<file path="config.mk">
export PLATFORM = ihp-sg13g2
export DESIGN_NAME = time_set_ctrl_flat
export DESIGN_NICKNAME = d
export VERILOG_FILES = /design/src/rtl/time_set_ctrl_if.sv /design/src/rtl/time_set_ctrl.sv /design/src/flat_wrapper.sv
export SDC_FILE = /design/constraint.sdc
export NUM_CORES = 1
export LEC_CHECK = 0
export ABC_AREA = 1
export BUFFER_PORTS_ARGS = -buffer_cell sg13g2_buf_2
export CORE_AREA = 20 20 83 86
export CTS_BUF_LIST = sg13g2_buf_4
export DETAILED_ROUTE_END_ITERATION = 8
export DIE_AREA = 0 0 103 106
export PLACE_DENSITY = 0.74
export SYNTH_ARGS = -nofsm -noshare
export SYNTH_HDL_FRONTEND = slang
export SYNTH_SLANG_ARGS = --single-unit
export TNS_END_PERCENT = 30
</file>
<file path="constraint.sdc">
create_clock -name clk -period 3.1 [get_ports clk]
set_clock_uncertainty 0.2 [all_clocks]
set_input_delay 0 -clock clk [delete_from_list [all_inputs] [get_ports clk]]
set_output_delay 0 -clock clk [all_outputs]
set_load 0.05 [all_outputs]
</file>
<file path="src/rtl/time_set_ctrl_if.sv">
// Button, live-time and load/blank signals between the time-set controller and
// the clock datapath; the controller takes the slave side.
interface time_set_ctrl_if;
    logic       btn_mode;
    logic       btn_inc;
    logic       blink_tick;
    logic [4:0] cur_hour;
    logic [5:0] cur_min;
    logic       run_en;
    logic [4:0] set_hour;
    logic [5:0] set_min;
    logic       load;
    logic       blank_hour;
    logic       blank_min;
    logic [1:0] mode_state;

    modport master (
        output btn_mode, btn_inc, blink_tick, cur_hour, cur_min,
        input  run_en, set_hour, set_min, load, blank_hour, blank_min, mode_state
    );

    modport slave (
        input  btn_mode, btn_inc, blink_tick, cur_hour, cur_min,
        output run_en, set_hour, set_min, load, blank_hour, blank_min, mode_state
    );
endinterface

</file>
<file path="src/rtl/time_set_ctrl.sv">
// Time-setting controller: MODE/INC edit sequence RUN -> SET_HOUR -> SET_MIN -> RUN.
// Define AUTO_REPEAT_EN to add auto-repeat of INC while it is held.
module time_set_ctrl #(
    parameter int          HOUR_MOD   = 24,
    parameter int          MIN_MOD    = 60,
    parameter logic [15:0] REPEAT_DLY = 16'd500,
    parameter logic [15:0] REPEAT_PER = 16'd100
) (
    input  logic           clk,
    input  logic           glob_rst_n,
    time_set_ctrl_if.slave bus
);

    typedef enum logic [1:0] {
        RUN      = 2'b00,
        SET_HOUR = 2'b01,
        SET_MIN  = 2'b10,
        ILLEGAL  = 2'b11
    } state_t;

    localparam logic [4:0] HOUR_MAX = 5'(HOUR_MOD - 1);
    localparam logic [5:0] MIN_MAX  = 6'(MIN_MOD - 1);

    state_t     state, state_next;
    logic       mode_q, inc_q;
    logic       phase, phase_next;
    logic [4:0] hour_r, hour_next;
    logic [5:0] min_r, min_next;
    logic       load_r, load_next;
    logic       mode_ev, inc_ev, inc_fire, editing;

    assign mode_ev = bus.btn_mode & ~mode_q;
    assign inc_ev  = bus.btn_inc & ~inc_q;
    assign editing = (state == SET_HOUR) || (state == SET_MIN);

`ifdef AUTO_REPEAT_EN
    logic [15:0] rep_cnt, rep_cnt_next;
    logic        rep_on, rep_on_next;
    logic        rep_fire;
    logic [15:0] rep_limit;

    // rep_cnt holds cycles since the press (or last repeat); zero means no armed press.
    assign rep_limit = rep_on ? REPEAT_PER : REPEAT_DLY;
    assign rep_fire  = editing && bus.btn_inc && inc_q &&
                       (rep_cnt != 16'd0) && (rep_cnt == rep_limit);

    always_comb begin
        rep_cnt_next = rep_cnt;
        rep_on_next  = rep_on;
        if ((state_next != state) || !editing || !bus.btn_inc) begin
            rep_cnt_next = 16'd0;
            rep_on_next  = 1'b0;
        end else if (inc_ev) begin
            rep_cnt_next = 16'd1;
            rep_on_next  = 1'b0;
        end else if (rep_cnt != 16'd0) begin
            if (rep_fire) begin
                rep_cnt_next = 16'd1;
                rep_on_next  = 1'b1;
            end else begin
                rep_cnt_next = rep_cnt + 16'd1;
            end
        end
    end

    always_ff @(posedge clk) begin
        if (!glob_rst_n) begin
            rep_cnt <= 16'd0;
            rep_on  <= 1'b0;
        end else begin
            rep_cnt <= rep_cnt_next;
            rep_on  <= rep_on_next;
        end
    end

    assign inc_fire = inc_ev | rep_fire;
`else
    logic unused_repeat;
    assign unused_repeat = ^{REPEAT_DLY, REPEAT_PER};
    assign inc_fire      = inc_ev;
`endif

    always_ff @(posedge clk) begin
        if (!glob_rst_n) begin
            state  <= RUN;
            mode_q <= 1'b0;
            inc_q  <= 1'b0;
            phase  <= 1'b0;
            hour_r <= 5'd0;
            min_r  <= 6'd0;
            load_r <= 1'b0;
        end else begin
            state  <= state_next;
            mode_q <= bus.btn_mode;
            inc_q  <= bus.btn_inc;
            phase  <= phase_next;
            hour_r <= hour_next;
            min_r  <= min_next;
            load_r <= load_next;
        end
    end

    // MODE is checked before INC so a simultaneous INC event is dropped.
    always_comb begin
        state_next = state;
        hour_next  = hour_r;
        min_next   = min_r;
        load_next  = 1'b0;
        case (state)
            RUN: begin
                if (mode_ev) begin
                    state_next = SET_HOUR;
                    hour_next  = bus.cur_hour;
                    min_next   = bus.cur_min;
                end
            end
            SET_HOUR: begin
                if (mode_ev) begin
                    state_next = SET_MIN;
                end else if (inc_fire) begin
                    hour_next = (hour_r == HOUR_MAX) ? 5'd0 : hour_r + 5'd1;
                end
            end
            SET_MIN: begin
                if (mode_ev) begin
                    state_next = RUN;
                    load_next  = 1'b1;
                end else if (inc_fire) begin
                    min_next = (min_r == MIN_MAX) ? 6'd0 : min_r + 6'd1;
                end
            end
            default: begin
                state_next = RUN;
            end
        endcase

        phase_next = phase ^ bus.blink_tick;
        if (state_next != state) begin
            phase_next = 1'b0;
        end
    end

    assign bus.run_en     = (state == RUN);
    assign bus.set_hour   = hour_r;
    assign bus.set_min    = min_r;
    assign bus.load       = load_r;
    assign bus.blank_hour = phase & (state == SET_HOUR);
    assign bus.blank_min  = phase & (state == SET_MIN);
    assign bus.mode_state = state;

endmodule

</file>
<file path="src/flat_wrapper.sv">
// flat-port wrapper written by rule: the top's interface ports become plain ports
module time_set_ctrl_flat 
#(
    parameter int          HOUR_MOD   = 24,
    parameter int          MIN_MOD    = 60,
    parameter logic [15:0] REPEAT_DLY = 16'd500,
    parameter logic [15:0] REPEAT_PER = 16'd100
)
  (clk, glob_rst_n, bus_btn_mode, bus_btn_inc, bus_blink_tick, bus_cur_hour, bus_cur_min, bus_run_en, bus_set_hour, bus_set_min, bus_load, bus_blank_hour, bus_blank_min, bus_mode_state);
  time_set_ctrl_if bus_i ();
  input  logic clk;
  input  logic glob_rst_n;
  input wire logic [$bits(bus_i.btn_mode)-1:0] bus_btn_mode;
  input wire logic [$bits(bus_i.btn_inc)-1:0] bus_btn_inc;
  input wire logic [$bits(bus_i.blink_tick)-1:0] bus_blink_tick;
  input wire logic [$bits(bus_i.cur_hour)-1:0] bus_cur_hour;
  input wire logic [$bits(bus_i.cur_min)-1:0] bus_cur_min;
  output wire logic [$bits(bus_i.run_en)-1:0] bus_run_en;
  output wire logic [$bits(bus_i.set_hour)-1:0] bus_set_hour;
  output wire logic [$bits(bus_i.set_min)-1:0] bus_set_min;
  output wire logic [$bits(bus_i.load)-1:0] bus_load;
  output wire logic [$bits(bus_i.blank_hour)-1:0] bus_blank_hour;
  output wire logic [$bits(bus_i.blank_min)-1:0] bus_blank_min;
  output wire logic [$bits(bus_i.mode_state)-1:0] bus_mode_state;
  assign bus_i.btn_mode = bus_btn_mode;
  assign bus_i.btn_inc = bus_btn_inc;
  assign bus_i.blink_tick = bus_blink_tick;
  assign bus_i.cur_hour = bus_cur_hour;
  assign bus_i.cur_min = bus_cur_min;
  assign bus_run_en = bus_i.run_en;
  assign bus_set_hour = bus_i.set_hour;
  assign bus_set_min = bus_i.set_min;
  assign bus_load = bus_i.load;
  assign bus_blank_hour = bus_i.blank_hour;
  assign bus_blank_min = bus_i.blank_min;
  assign bus_mode_state = bus_i.mode_state;
  time_set_ctrl #(.HOUR_MOD(HOUR_MOD), .MIN_MOD(MIN_MOD), .REPEAT_DLY(REPEAT_DLY), .REPEAT_PER(REPEAT_PER)) u_core (.clk(clk), .glob_rst_n(glob_rst_n), .bus(bus_i));
endmodule
</file>
== Yosys cells after proc, flatten, opt, wreduce, memory -nomap -nowiden ==
Index checks and enable logic that the tools add are counted.

* Flip-flop bits (word level): 17
* Input port bits: 16
* Logic and storage cells: 49

* $add $sub $neg: 2
* Eq/ne operators: 10
* Muxes and demuxes: 15
* Bitwise operators: 8
* Reductions and logical operators: 7

{| class="wikitable"
|+ Operators with widths
! kind !! number
|-
| $mux 6 || 4
|-
| $mux 5 || 4
|-
| $pmux 6 s2 || 1
|-
| $pmux 5 s2 || 1
|-
| $reduce_and 4->1 || 2
|-
| $add 6x1->6 const B || 1
|-
| $eq 6x6->1 const B || 1
|-
| $mux 2 || 3
|-
| $ne 2x1->1 const B || 3
|-
| $pmux 2 s3 || 1
|-
| $add 5x1->5 const B || 1
|-
| $eq 5x5->1 const B || 1
|-
| $and 1x1->1 || 4
|-
| $ne 2x2->1 const B || 2
|-
| $reduce_bool 2->1 || 2
|-
| $not 1->1 || 3
|-
| $eq 2x1->1 const B || 1
|-
| $eq 2x2->1 const B || 1
|-
| $logic_not 2->1 || 1
|-
| $ne 2x2->1 || 1
|-
| $reduce_and 2->1 || 1
|-
| $reduce_or 2->1 || 1
|-
| $mux 1 || 1
|-
| $xor 1x1->1 || 1
|}

== Logic depth before layout (Yosys ltp) ==
Gate-level depths: netlist of the first run.

* Depth in word-level cells: 6
* Mapped depth: 8
* Depth with buffers taken out: 8

== Worst setup path after synthesis of the first run ==
No wires, ideal clock.

* Kind: register to register
* From: reg u_core.state[1], in the netlist u_core.bus.mode_state[1]
* To: reg u_core.hour_r[0], in the netlist u_core.bus.set_hour[0]
* Library setup time: 0.120 ns
* Data arrival time: 1.116 ns
* Data required time: 2.780 ns
* Setup slack: 1.665 ns
* Cell stages (with the launch flop): 8
* Buffers on the path: 0
* Cell sequence: dfrbpq_1 > nor2_2 > nand2_2 > nand2_1 > and2_1 > nand2_1 > nor2b_1 > nor2_1

* Word-level cells in the longest chain between the ends: 3
* Elaborated cells between the ends (all ways): 8

{| class="wikitable"
|+ RTL lines
! element !! RTL line !! source
|-
| from (decl) || time_set_ctrl.sv:24 || <nowiki>state_t state, state_next;</nowiki>
|-
| from (signal assigned) || time_set_ctrl.sv:93 || <nowiki>state <= state_next;</nowiki>
|-
| $logic_not 2->1 * || n/a ||
|-
| net bus_run_en || flat_wrapper.sv:18 || <nowiki>output wire logic [$bits(bus_i.run_en)-1:0] bus_run_en;</nowiki>
|-
| $ne 2x1->1 (no source line) / $reduce_bool 2->1 (equally long branches) || n/a ||
|-
| $reduce_and 4->1 (no source line) || n/a ||
|-
| to (signal assigned) || time_set_ctrl.sv:97 || <nowiki>hour_r <= hour_next;</nowiki>
|-
| to (decl) || time_set_ctrl.sv:27 || <nowiki>logic [4:0] hour_r, hour_next;</nowiki>
|}

The timed path passes the listed nets; every way through them passes the cells marked *.
A chain may end at the register's enable or synchronous reset.

== Final worst setup path of the first run ==
* From: reg u_core.state[0], in the netlist u_core.bus.mode_state[0]
* To: reg u_core.hour_r[1], in the netlist u_core.bus.set_hour[1]

* Word-level cells in the longest chain between the ends: 3
* Elaborated cells between the ends (all ways): 8

{| class="wikitable"
|+ RTL lines
! element
|-
| $eq 2x1->1 / $logic_not 2->1 (equally long branches)
|-
| $ne 2x2->1 (no source line), or another cell as far along
|-
| $reduce_and 4->1 (no source line)
|}

Parallel ways exist; a longest one is shown, timed or not.

==> results of run 1 <==
[flip-flops by register name, indices dropped and copies added (netlist names)]
register and cells:
u_core.mode_q 1, u_core.bus.mode_state 2, u_core.bus.load 1, u_core.bus.set_hour 5, u_core.inc_q 1, u_core.bus.set_min 6, u_core.phase 1
[power groups by stage]
stage	registers, mW	clock network [mW]	logic, mW
2_1_floorplan	0.354	0	0.0415
6_report	0.329	0.116	0.108
4_1_cts	0.329	0.120	0.108
3_3_place_gp	0.331	0	0.0932
5_1_grt	0.331	0.132	0.117
3_5_place_dp	0.332	0	0.0945
[logic make-up after synthesis]
group / Yosys count / synth area share, %
simple gates: 67 / 31.0
compound gates: 28 / 14.7
flops: 17 / 46.6
buf+inv: 17 / 5.69
xor+xnor: 2 / 1.62
other cells: 1 / 0.406
[what timing repair did]
| item | 4_1_cts | 5_1_grt |
|---|---|---|
| endpoints found under the setup margin | 0 | 0 |
| hold buffers | 17 | 0 |
| endpoints found under the hold margin | 17 | 0 |
[area by class of cell]
type,instances,area share (%)
clock buffers,5,2.83
clock inverters,3,0.638
inverters,16,3.69
multi-input cells,97,33.0
flip-flops and latches,17,32.5
tie cells,17,4.82
repair buffers,50,22.5
[metal layers]
metal,global-route usage [%],vias up
Metal5,0,-
Metal4,0,0
Metal3,8.39,21
Metal1,-,573
Metal2,15.0,439
[cells in the final DEF (no fill, tap or decap), types with 4 or more instances in the layout]
cell	count
nor2_2	4
nand2b_1	6
nand3_1	8
nand2_1	30
nor2_1	8
buf_4	5
a22oi_1	5
nor2b_1	5
inv_1	17
buf_2	32
a21oi_1	13
dlygate4sd3_1	17
dfrbpq_1	17
tiehi	17
o21ai_1	10
[worst max-delay path: stages (launching register included)]
cell,delay [ns]
dfrbpq_1,0.24
inv_1,0.06
nor2_2,0.15
nand2_1,0.13
and2_1,0.15
nand2_1,0.05
nand2_1,0.04
dlygate4sd3_1,0.38
a21oi_1,0.08
[worst max path at each step]
stage                                        start  slack (ns)  cells after the start                endpoint
after floorplan           u_core.bus.mode_state[1]        1.66                      7  u_core.bus.set_hour[0]
after global placement    u_core.bus.mode_state[1]        1.83                      6   u_core.bus.set_min[0]
after detailed placement  u_core.bus.mode_state[1]        1.81                      6   u_core.bus.set_min[0]
after CTS                 u_core.bus.mode_state[0]        1.53                      8  u_core.bus.set_hour[1]
after global routing      u_core.bus.mode_state[0]        1.39                      8  u_core.bus.set_hour[1]
final                     u_core.bus.mode_state[0]        1.49                      8  u_core.bus.set_hour[1]
[metrics by stage]
step | area (um2) | utilization (%) | setup slack, ns
2_1_floorplan | 1900 | - | 1.66
3_3_place_gp | 2190 | 58.1 | 1.83
3_5_place_dp | 2190 | 58.1 | 1.81
4_1_cts | 2560 | 67.8 | 1.53
5_1_grt | 2560 | 67.8 | 1.39
6_report | 2560 | 67.8 | 1.49
==> impl_metrics.csv, run 1 <==
group,metric,value,unit
worst_setup_path,cp.arrival,1.47,ns
pwr,swShare,23.5,%
floorplanning,die_w,103,um
drt,routed.top_layer,"Metal4",
floorplanning,placementRows,16,
synth,syn_inst,132,
placed_design,place.port_buffers,32,
clock_tree,clk_pin_slew,0.04,ns
worst_hold_path,min_delay_worst_endpoint,"u_core.bus.load",
worst_setup_path,critPathMaxFanout,8,
cells_and_area,finalNonFillerCells,205,
worst_setup_path,rrSetupSlack,1.49,ns
worst_setup_path,crit_path_end_kind,"register",
pwr,p_int,0.423,mW
placed_design,hpwl,3.06,mm
cells_and_area,syn2layout_area_growth,43.2,%
drt,first_iter_violations,83,
pwr,power_frac_seq,59.5,%
timing,period_needed,1.61,ns
pwr,p_switching,0.130,mW
clock_tree,numClockSinks,17,
synth,ys_ff_latch,17,
timing,fin_tns_setup,0,ns
floorplanning,core_area,3770,um2
worst_setup_path,cp-start-kind,"register",
synth,yosysTopAreaCell,"dfrbpq_1",
cells_and_area,layout-drive-gt1-share,22.0,%
drt,wl_metal3,1.71,mm
floorplanning,start_util,47.4,%
synth,ys_types,21,
floorplanning,die_area,10900,um2
drt,route.detailed.drc,0,
timing,fin_hold_ws,0.0986,ns
synth,synth_area,1790,um2
synth,synthMostInstantiatedCell,"nand2_1",
drt,final_antenna_net_count,0,
clock_tree,ctsResizeCount,0,
timing,clock.fmax,620,MHz
clock_tree,cts_buffers,5,
synth,ys_warn_count,1,
synth,synthFlopType,"dfrbpq_1",
timing,drv_fanout,0,
worst_setup_path,worstReg2RegStart,"u_core.bus.mode_state[0]",
clock_tree,clock_latency,0.19,ns
cells_and_area,final_nets,220,
pwr,pwr-share-clk,21.0,%
synth,synth-seq-area-share,46.6,%
synth,avgSynthCellArea,13.5,um2
run,cap_viol_max_count,0,
timing,slew_headroom,90.8,%
pwr,leakagePower,85.8,nW
drt,dr.pass1.iters,4,
pwr,power_density,216,nW/um2
placed_design,place_inst,180,
outcome,status,"completed",
timing,worstMarginPinSlew,0.230,ns
clock_tree,cts_tree,"built",
cells_and_area,multi_input_area,846,um2
clock_tree,clock_path_buffers,2,
global_routing,first_global_vias,1062,
global_routing,grt_max_degree,9,
timing,rsz0062_at_grt,"false",
global_routing,grt_pass1_wl,6.44,mm
clock_tree,cts_setup_buffers,0,
global_routing,grt-ovfl-total,0,
synth,synth_top_area_share,46.6,%
worst_hold_path,hold_path_depth,1,
drt,wl_metal4,115,um
worst_setup_path,r2r_cells,8,
worst_setup_path,crit_type,"register to register",
worst_setup_path,regToRegEndpoint,"u_core.bus.set_hour[1]",
timing,finalSetupViolCount,0,
pwr,pwr-share-comb,19.5,%
global_routing,antenna_found_initial,0,
worst_hold_path,worstHoldStart,"u_core.mode_q",
synth,synth.area.top_cells,"dfrbpq_1, nand2_1, a21oi_1, o21ai_1, inv_1",
drt,routed_wirelength,4.07,mm
drt,wl_metal2,2.24,mm
floorplanning,taps,0,
drt,via_per_inst,5.04,
drt,vias,1033,
cells_and_area,seqCellArea,833,um2
timing,drv_slew,0,
cells_and_area,n_fill_cell,221,
clock_tree,root_buffer,"buf_4",
floorplanning,io_pins,33,
pwr,power.total,0.553,mW
worst_hold_path,worstHoldPathType,"register to register",
pwr,vdd_drop_max,2940,uV
global_routing,grt_usage,5.61,%
placed_design,globalplace.congestion,0.523,
cells_and_area,num_antenna_cells,0,
synth,synth_top_cells_by_count,"nand2_1, dfrbpq_1, inv_1, a21oi_1, o21ai_1",
floorplanning,die_h,106,um
timing,period_share,52.0,%
timing,finalHoldViolCount,0,
worst_setup_path,cp.required,2.96,ns
clock_tree,cts-htree-levels,2,
drt,wl_per_cell,19.8,um
Note: power is estimated with default switching activity, not from simulation.
==> run 2: changes to the inputs <==
--- a/config.mk
+++ b/config.mk
@@ -11,7 +11,7 @@
 export CTS_BUF_LIST = sg13g2_buf_4
 export DETAILED_ROUTE_END_ITERATION = 8
 export DIE_AREA = 0 0 103 106
-export PLACE_DENSITY = 0.74
+export PLACE_DENSITY = 0.77
 export SYNTH_ARGS = -nofsm -noshare
 export SYNTH_HDL_FRONTEND = slang
 export SYNTH_SLANG_ARGS = --single-unit
==> constraint.sdc (replaced) <==
create_clock -name clk -period 1.46 [get_ports clk]
set_clock_uncertainty 0.2 [all_clocks]
set_input_delay 0 -clock clk [delete_from_list [all_inputs] [get_ports clk]]
set_output_delay 0 -clock clk [all_outputs]
set_load 0.05 [all_outputs]
==> run 2 against run 1 <==
Against the previous run:
- worst setup slack got worse by 1.4 ns
- utilization grew 0.19 points
- combinational power up 110%
- routed wire length is 4.4% lower
- first-iteration DRC count is 4.8% higher
- sequential share of layout area down 0.092 points
- count of clock-buffer cells in the layout stayed put
- via count is 0.29% lower
- register-to-register slack worse by 1.4 ns
- maximum frequency increased by 20%
- clock power up 110%
- critical path depth is 2 lower
- critical path type unchanged
==> impl_metrics.csv, run 2 (synthesis results as in run 1) <==
group,metric,value,unit
outcome,status,"completed",
pwr,power_density,457,nW/um2
clock_tree,root_buffer,"buf_4",
worst_setup_path,critical_path.cell_chain,"inv_4 > nor2_2 > nand3_1 > nand2_2 > nand3_1 > nor2b_1",
timing,drv_fanout,0,
run,cap_viol_max_count,0,
timing,drv_slew,0,
worst_setup_path,critPathMaxStageDelay,0.27,ns
timing,slew_headroom,90.4,%
clock_tree,clock_latency,0.18,ns
floorplanning,die_area,10900,um2
worst_setup_path,critPathMaxFanout,8,
pwr,power_frac_seq,59.5,%
worst_setup_path,crit_path_end_kind,"register",
cells_and_area,largest_reg_flops,6,
timing,finalSetupViolCount,0,
drt,dr.pass1.iters,4,
worst_setup_path,startpoint,"u_core.bus.mode_state[1]",
pwr,p_int,0.898,mW
worst_setup_path,rrSetupSlack,0.12,ns
drt,first_iter_violations,87,
floorplanning,placementRows,16,
worst_setup_path,cp_num_buf_inv,1,
cells_and_area,syn2layout_area_growth,43.7,%
floorplanning,core_area,3770,um2
timing,finalHoldViolCount,0,
global_routing,grt-ovfl-total,0,
worst_setup_path,worstReg2RegStart,"u_core.bus.mode_state[1]",
worst_setup_path,cp.required,1.33,ns
floorplanning,io_pins,33,
worst_setup_path,worst-path-stages,6,
cells_and_area,final_nets,221,
pwr,power.total,1.17,mW
floorplanning,start_util,47.4,%
drt,via_per_inst,5.00,
clock_tree,clock_path_buffers,2,
pwr,leakagePower,89.9,nW
pwr,pwr-share-clk,21.1,%
cells_and_area,fin_area,2570,um2
drt,routed_wirelength,3.89,mm
pwr,swShare,23.5,%
timing,period_needed,1.34,ns
pwr,vdd_drop_max,4790,uV
worst_hold_path,worstHoldPathType,"register to register",
clock_tree,cts-htree-levels,2,
worst_setup_path,cp_top_family,"simple AND/OR/NAND/NOR gates",
clock_tree,cts_tree,"built",
placed_design,hpwl,2.92,mm
clock_tree,ctsResizeCount,0,
clock_tree,cts_setup_buffers,0,
global_routing,grt_usage,5.27,%
drt,vias,1030,
clock_tree,cts_buffers,5,
placed_design,globalplace.congestion,0.526,
clock_tree,holdBufCountCts,17,
cells_and_area,final_common_cell,"buf_2",
cells_and_area,num_antenna_cells,0,
timing,clock.fmax,745,MHz
drt,route.detailed.drc,0,
timing,worstMarginPinSlew,0.240,ns
worst_hold_path,worstHoldStart,"u_core.bus.set_min[1]",
floorplanning,taps,0,
cells_and_area,mostFrequentLayoutCells,"buf_2, nand2_1",
clock_tree,numClockSinks,17,
timing,fin_tns_setup,0,ns
timing,rsz0062_at_grt,"false",
clock_tree,clk_pin_slew,0.04,ns
cells_and_area,utilization,68.0,%
global_routing,grt_pass1_wl,6.14,mm
worst_hold_path,hold_path_depth,2,
worst_setup_path,cp-start-kind,"register",
worst_setup_path,r2r_cells,6,
worst_setup_path,cp.arrival,1.21,ns
floorplanning,die_w,103,um
placed_design,place.port_buffers,32,
timing,period_share,91.9,%
worst_setup_path,crit_type,"register to register",
global_routing,antenna_found_initial,0,
drt,wl_per_cell,18.9,um
pwr,p_switching,0.275,mW
pwr,pwr-share-comb,19.5,%
placed_design,place_area,2200,um2
worst_setup_path,cp_common_cell,"nand3_1",
drt,final_antenna_net_count,0,
global_routing,grt_max_degree,9,
cells_and_area,layout-drive-gt1-share,21.8,%
worst_setup_path,crit_slowest_cell,"dfrbpq_1",
floorplanning,die_h,106,um
global_routing,first_global_vias,1019,
==> run 2: changes by cell type in the layout (fill, tap and decap cells not counted), sizes merged <==
cell	delta
buf	+1
==> run 2: cell type report <==
| class | instances | area, um2 |
|---|---|---|
| multi-input cells | 97 | 846 |
| clock inverters | 3 | 16.3 |
| clock buffers | 5 | 72.6 |
| repair buffers | 51 | 582 |
| flip-flops and latches | 17 | 833 |
| fillers | 201 | 1210 |
| tie cells | 17 | 123 |
| inverters | 16 | 94.3 |
==> run 2: worst min-delay path: cells and delay by family (launching register included) <==
family	cells	cell delay (ns)
flops	1	0.19
simple gates	1	0.03
compound gates	1	0.05
==> run 2: stage by stage <==
| step | worst slack, ns | std cells | hold WS, ns |
|---|---|---|---|
| 2_1_floorplan | 0.0246 | 148 | -0.121 |
| 3_3_place_gp | 0.186 | 181 | -0.0492 |
| 3_5_place_dp | 0.167 | 181 | -0.0450 |
| 4_1_cts | 0.150 | 206 | 0.0965 |
| 5_1_grt | 0.0216 | 206 | 0.116 |
| 6_report | 0.118 | 206 | 0.0951 |
==> run 2: routing by layer <==
metal | vias to the layer above | GRT usage [%] | wire [um] | part of all wire (%)
Metal4 | 0 | 0 | 108 | 2.8
Metal3 | 28 | 7.90 | 1650 | 42
Metal5 | - | 0 | 0 | 0
Metal1 | 570 | - | - | -
Metal2 | 432 | 14.1 | 2130 | 55
==> run 2: worst paths after layout <==
kind,to
hold reg to reg,u_core.bus.set_min[1]
hold / removal,u_core.bus.set_min[1]
setup reg to reg,u_core.bus.set_min[0]
setup / recovery,u_core.bus.set_min[0]
==> run 2: power by group through the flow <==
stage / Clock (mW) / Combinational (mW) / Sequential (mW)
after floorplan: 0 / 0.0882 / 0.752
after global placement: 0 / 0.197 / 0.703
after detailed placement: 0 / 0.200 / 0.705
after CTS: 0.250 / 0.228 / 0.698
after global routing: 0.269 / 0.248 / 0.702
final: 0.247 / 0.228 / 0.698
==> run 3: changes to the inputs <==
--- a/config.mk
+++ b/config.mk
@@ -5,13 +5,12 @@
 export SDC_FILE = /design/constraint.sdc
 export NUM_CORES = 1
 export LEC_CHECK = 0
-export ABC_AREA = 1
 export BUFFER_PORTS_ARGS = -buffer_cell sg13g2_buf_2
-export CORE_AREA = 20 20 83 86
+export CORE_MARGIN = 20
+export CORE_UTILIZATION = 48
 export CTS_BUF_LIST = sg13g2_buf_4
 export DETAILED_ROUTE_END_ITERATION = 8
-export DIE_AREA = 0 0 103 106
-export PLACE_DENSITY = 0.77
+export PLACE_DENSITY = 0.8
 export SYNTH_ARGS = -nofsm -noshare
 export SYNTH_HDL_FRONTEND = slang
 export SYNTH_SLANG_ARGS = --single-unit
==> run 3 against run 2 <==
Against the previous run:
- sequential power about the same
- critical path depth up 1
- sequential cell count unchanged
- sequential share of layout area down 0.80 points
- combinational power up 4%
- die area down 4.7%
- clock power about the same
- largest cell class unchanged
==> impl_metrics.csv, run 3 <==
group,metric,value,unit
global_routing,grt_usage,6.20,%
timing,slew_headroom,88.3,%
global_routing,antenna_found_initial,0,
pwr,power_density,448,nW/um2
synth,avgSynthCellArea,14.8,um2
timing,finalHoldViolCount,0,
floorplanning,placementRows,15,
floorplanning,die_h,102,um
synth,synth-simple-area-share,27.5,%
timing,period_share,95.0,%
global_routing,grt_pass1_wl,6.96,mm
worst_setup_path,critPathMaxFanout,5,
outcome,status,"completed",
synth,ys_types,26,
clock_tree,clock_latency,0.19,ns
clock_tree,cts_tree,"built",
synth,ys_ff_latch,17,
placed_design,hpwl,3.22,mm
synth,synthFlopType,"dfrbpq_1",
worst_setup_path,cp-start-kind,"input pin",
synth,synth_area,1850,um2
clock_tree,clk_pin_slew,0.04,ns
run,cap_viol_max_count,0,
drt,vias,1142,
floorplanning,core_area,3480,um2
floorplanning,die_area,10400,um2
worst_setup_path,crit_type,"input pin to register",
timing,drv_fanout,0,
drt,via_per_inst,5.65,
cells_and_area,final_common_cell,"buf_2",
floorplanning,die_w,102,um
timing,drv_slew,0,
worst_setup_path,cp.arrival,1.23,ns
pwr,leakagePower,69.1,nW
synth,synth_top_cells_by_count,"a21oi_1, dfrbpq_1, o21ai_1, nand2_1, and2_1",
cells_and_area,mostFrequentLayoutCells,"buf_2, a21oi_1, dfrbpq_1, tiehi",
timing,period_needed,1.39,ns
synth,synth-compound-area-share,21.5,%
synth,synth_mux_area_share,0,%
synth,synthMostInstantiatedCell,"a21oi_1",
cells_and_area,syn2layout_area_growth,42.5,%
timing,rsz0062_at_grt,"false",
cells_and_area,largest_reg_flops,6,
drt,routed_wirelength,4.48,mm
clock_tree,cts_buffers,5,
global_routing,grt-ovfl-total,0,
drt,dr.pass1.iters,4,
drt,wl_per_cell,22.2,um
synth,synth-seq-area-share,45.1,%
placed_design,place.port_buffers,32,
timing,finalSetupViolCount,0,
cells_and_area,layout-drive-gt1-share,21.8,%
clock_tree,cts-htree-levels,2,
pwr,vdd_drop_max,3100,uV
global_routing,grt_max_degree,9,
timing,worstMarginPinSlew,0.294,ns
synth,ys_warn_count,1,
synth,synth_xor_area_share,1.57,%
cells_and_area,final_nets,217,
synth,syn_inst,125,
worst_hold_path,worstHoldPathType,"register to register",
drt,route.detailed.drc,0,
floorplanning,start_util,53.0,%
drt,final_antenna_net_count,0,
clock_tree,root_buffer,"buf_4",
synth,yosysTopAreaCell,"dfrbpq_1",
timing,clock.fmax,721,MHz
placed_design,globalplace.congestion,0.524,
worst_setup_path,cp.required,1.30,ns
cells_and_area,finalNonFillerCells,202,
clock_tree,clock_path_buffers,2,
timing,fin_tns_setup,0,ns
synth,synth_top_area_share,45.1,%
clock_tree,numClockSinks,17,
drt,first_iter_violations,111,
floorplanning,taps,0,
synth,synth_comb_area_leader,"simple AND/OR/NAND/NOR gates",
placed_design,place_inst,178,
worst_setup_path,crit_path_end_kind,"register",
cells_and_area,num_antenna_cells,0,
synth,synth.area.top_cells,"dfrbpq_1, a21oi_1, o21ai_1, nand2_1, and2_1",
worst_setup_path,rrSetupSlack,0.09,ns
global_routing,first_global_vias,1084,
floorplanning,io_pins,33,
-- run 3: cell types whose count changed after synthesis, moves of 3 or more --
cell / delta
a21oi_1: +5
a221oi_1: +3
and2_1: +7
inv_1: -9
nand2_1: -19
nand2b_1: -3
nand3_1: -5
nand4_1: +3
nor2_2: -4
nor3_1: +5
o21ai_1: +6
-- run 3: layer usage --
layer / share of wire, % / vias up / routed length, um / global-route usage (%)
Metal3: 42 / 51 / 1870 / 9.26
Metal4: 6.2 / 0 / 276 / 0
Metal1: - / 592 / - / -
Metal2: 52 / 499 / 2330 / 16.5
Metal5: 0 / - / 0 / 0
-- run 3: report_power, final --
| part | switching (mW) | internal [mW] |
|---|---|---|
| logic | 0.143 | 0.0944 |
| registers | 0.0263 | 0.672 |
| clock network | 0.113 | 0.132 |
-- run 3: worst paths after layout --
path | to | start | cells past startpoint
setup / recovery | u_core.bus.set_min[0] | bus_btn_mode | 7
setup reg to reg | u_core.bus.set_min[0] | u_core.mode_q | 5
hold / removal | u_core.bus.set_hour[4] | u_core.bus.set_hour[4] | 2
hold reg to reg | u_core.bus.set_hour[4] | u_core.bus.set_hour[4] | 2
-- run 3: cell type report --
type,count,area (um2)
Clock buffer,5,72.6
Clock inverter,3,16.3
Fill cell,164,851
Inverter,5,27.2
Multi-Input combinational cell,98,943
Sequential cell,17,833
Tie cell,17,123
Timing Repair Buffer,57,617
-- run 3: cell families (layout without fill, tap and decap cells) --
family	Yosys count	after routing
AO/OA/AOI/OAI	41	41
XOR/XNOR	2	2
buffers and inverters	9	70
flip-flops	17	17
other	1	17
AND/OR/NAND/NOR	55	55
-- run 3: what timing repair did --
item                                    4_1_cts  5_1_grt
resized for setup                             0        1
setup buffers                                 0        0
hold buffers                                 16        0
hold endpoints to repair                     17        0
endpoints found under the setup margin        0        1
-- run 3: critical path, stage by stage --
cell,delay (ns)
dlygate4sd3_1,0.36
buf_2,0.09
nand2b_2,0.05
nand3b_1,0.17
o21ai_1,0.31
o21ai_1,0.09
a221oi_1,0.16
-- run 3: stage by stage --
| stage | power [mW] | area, um2 | util (%) | setup WS (ns) | hold WS, ns |
|---|---|---|---|---|---|
| finish | 1.18 | 2630 | 75.6 | 0.0732 | 0.122 |
| global route | 1.23 | 2630 | 75.6 | 0.00336 | 0.139 |
| CTS | 1.18 | 2630 | 75.4 | 0.0892 | 0.129 |
| detailed placement | 0.911 | 2280 | 65.4 | 0.107 | -0.0251 |
| global placement | 0.905 | 2280 | 65.4 | 0.173 | -0.0278 |
| floorplan | 0.844 | 1970 | - | 0.00488 | -0.113 |
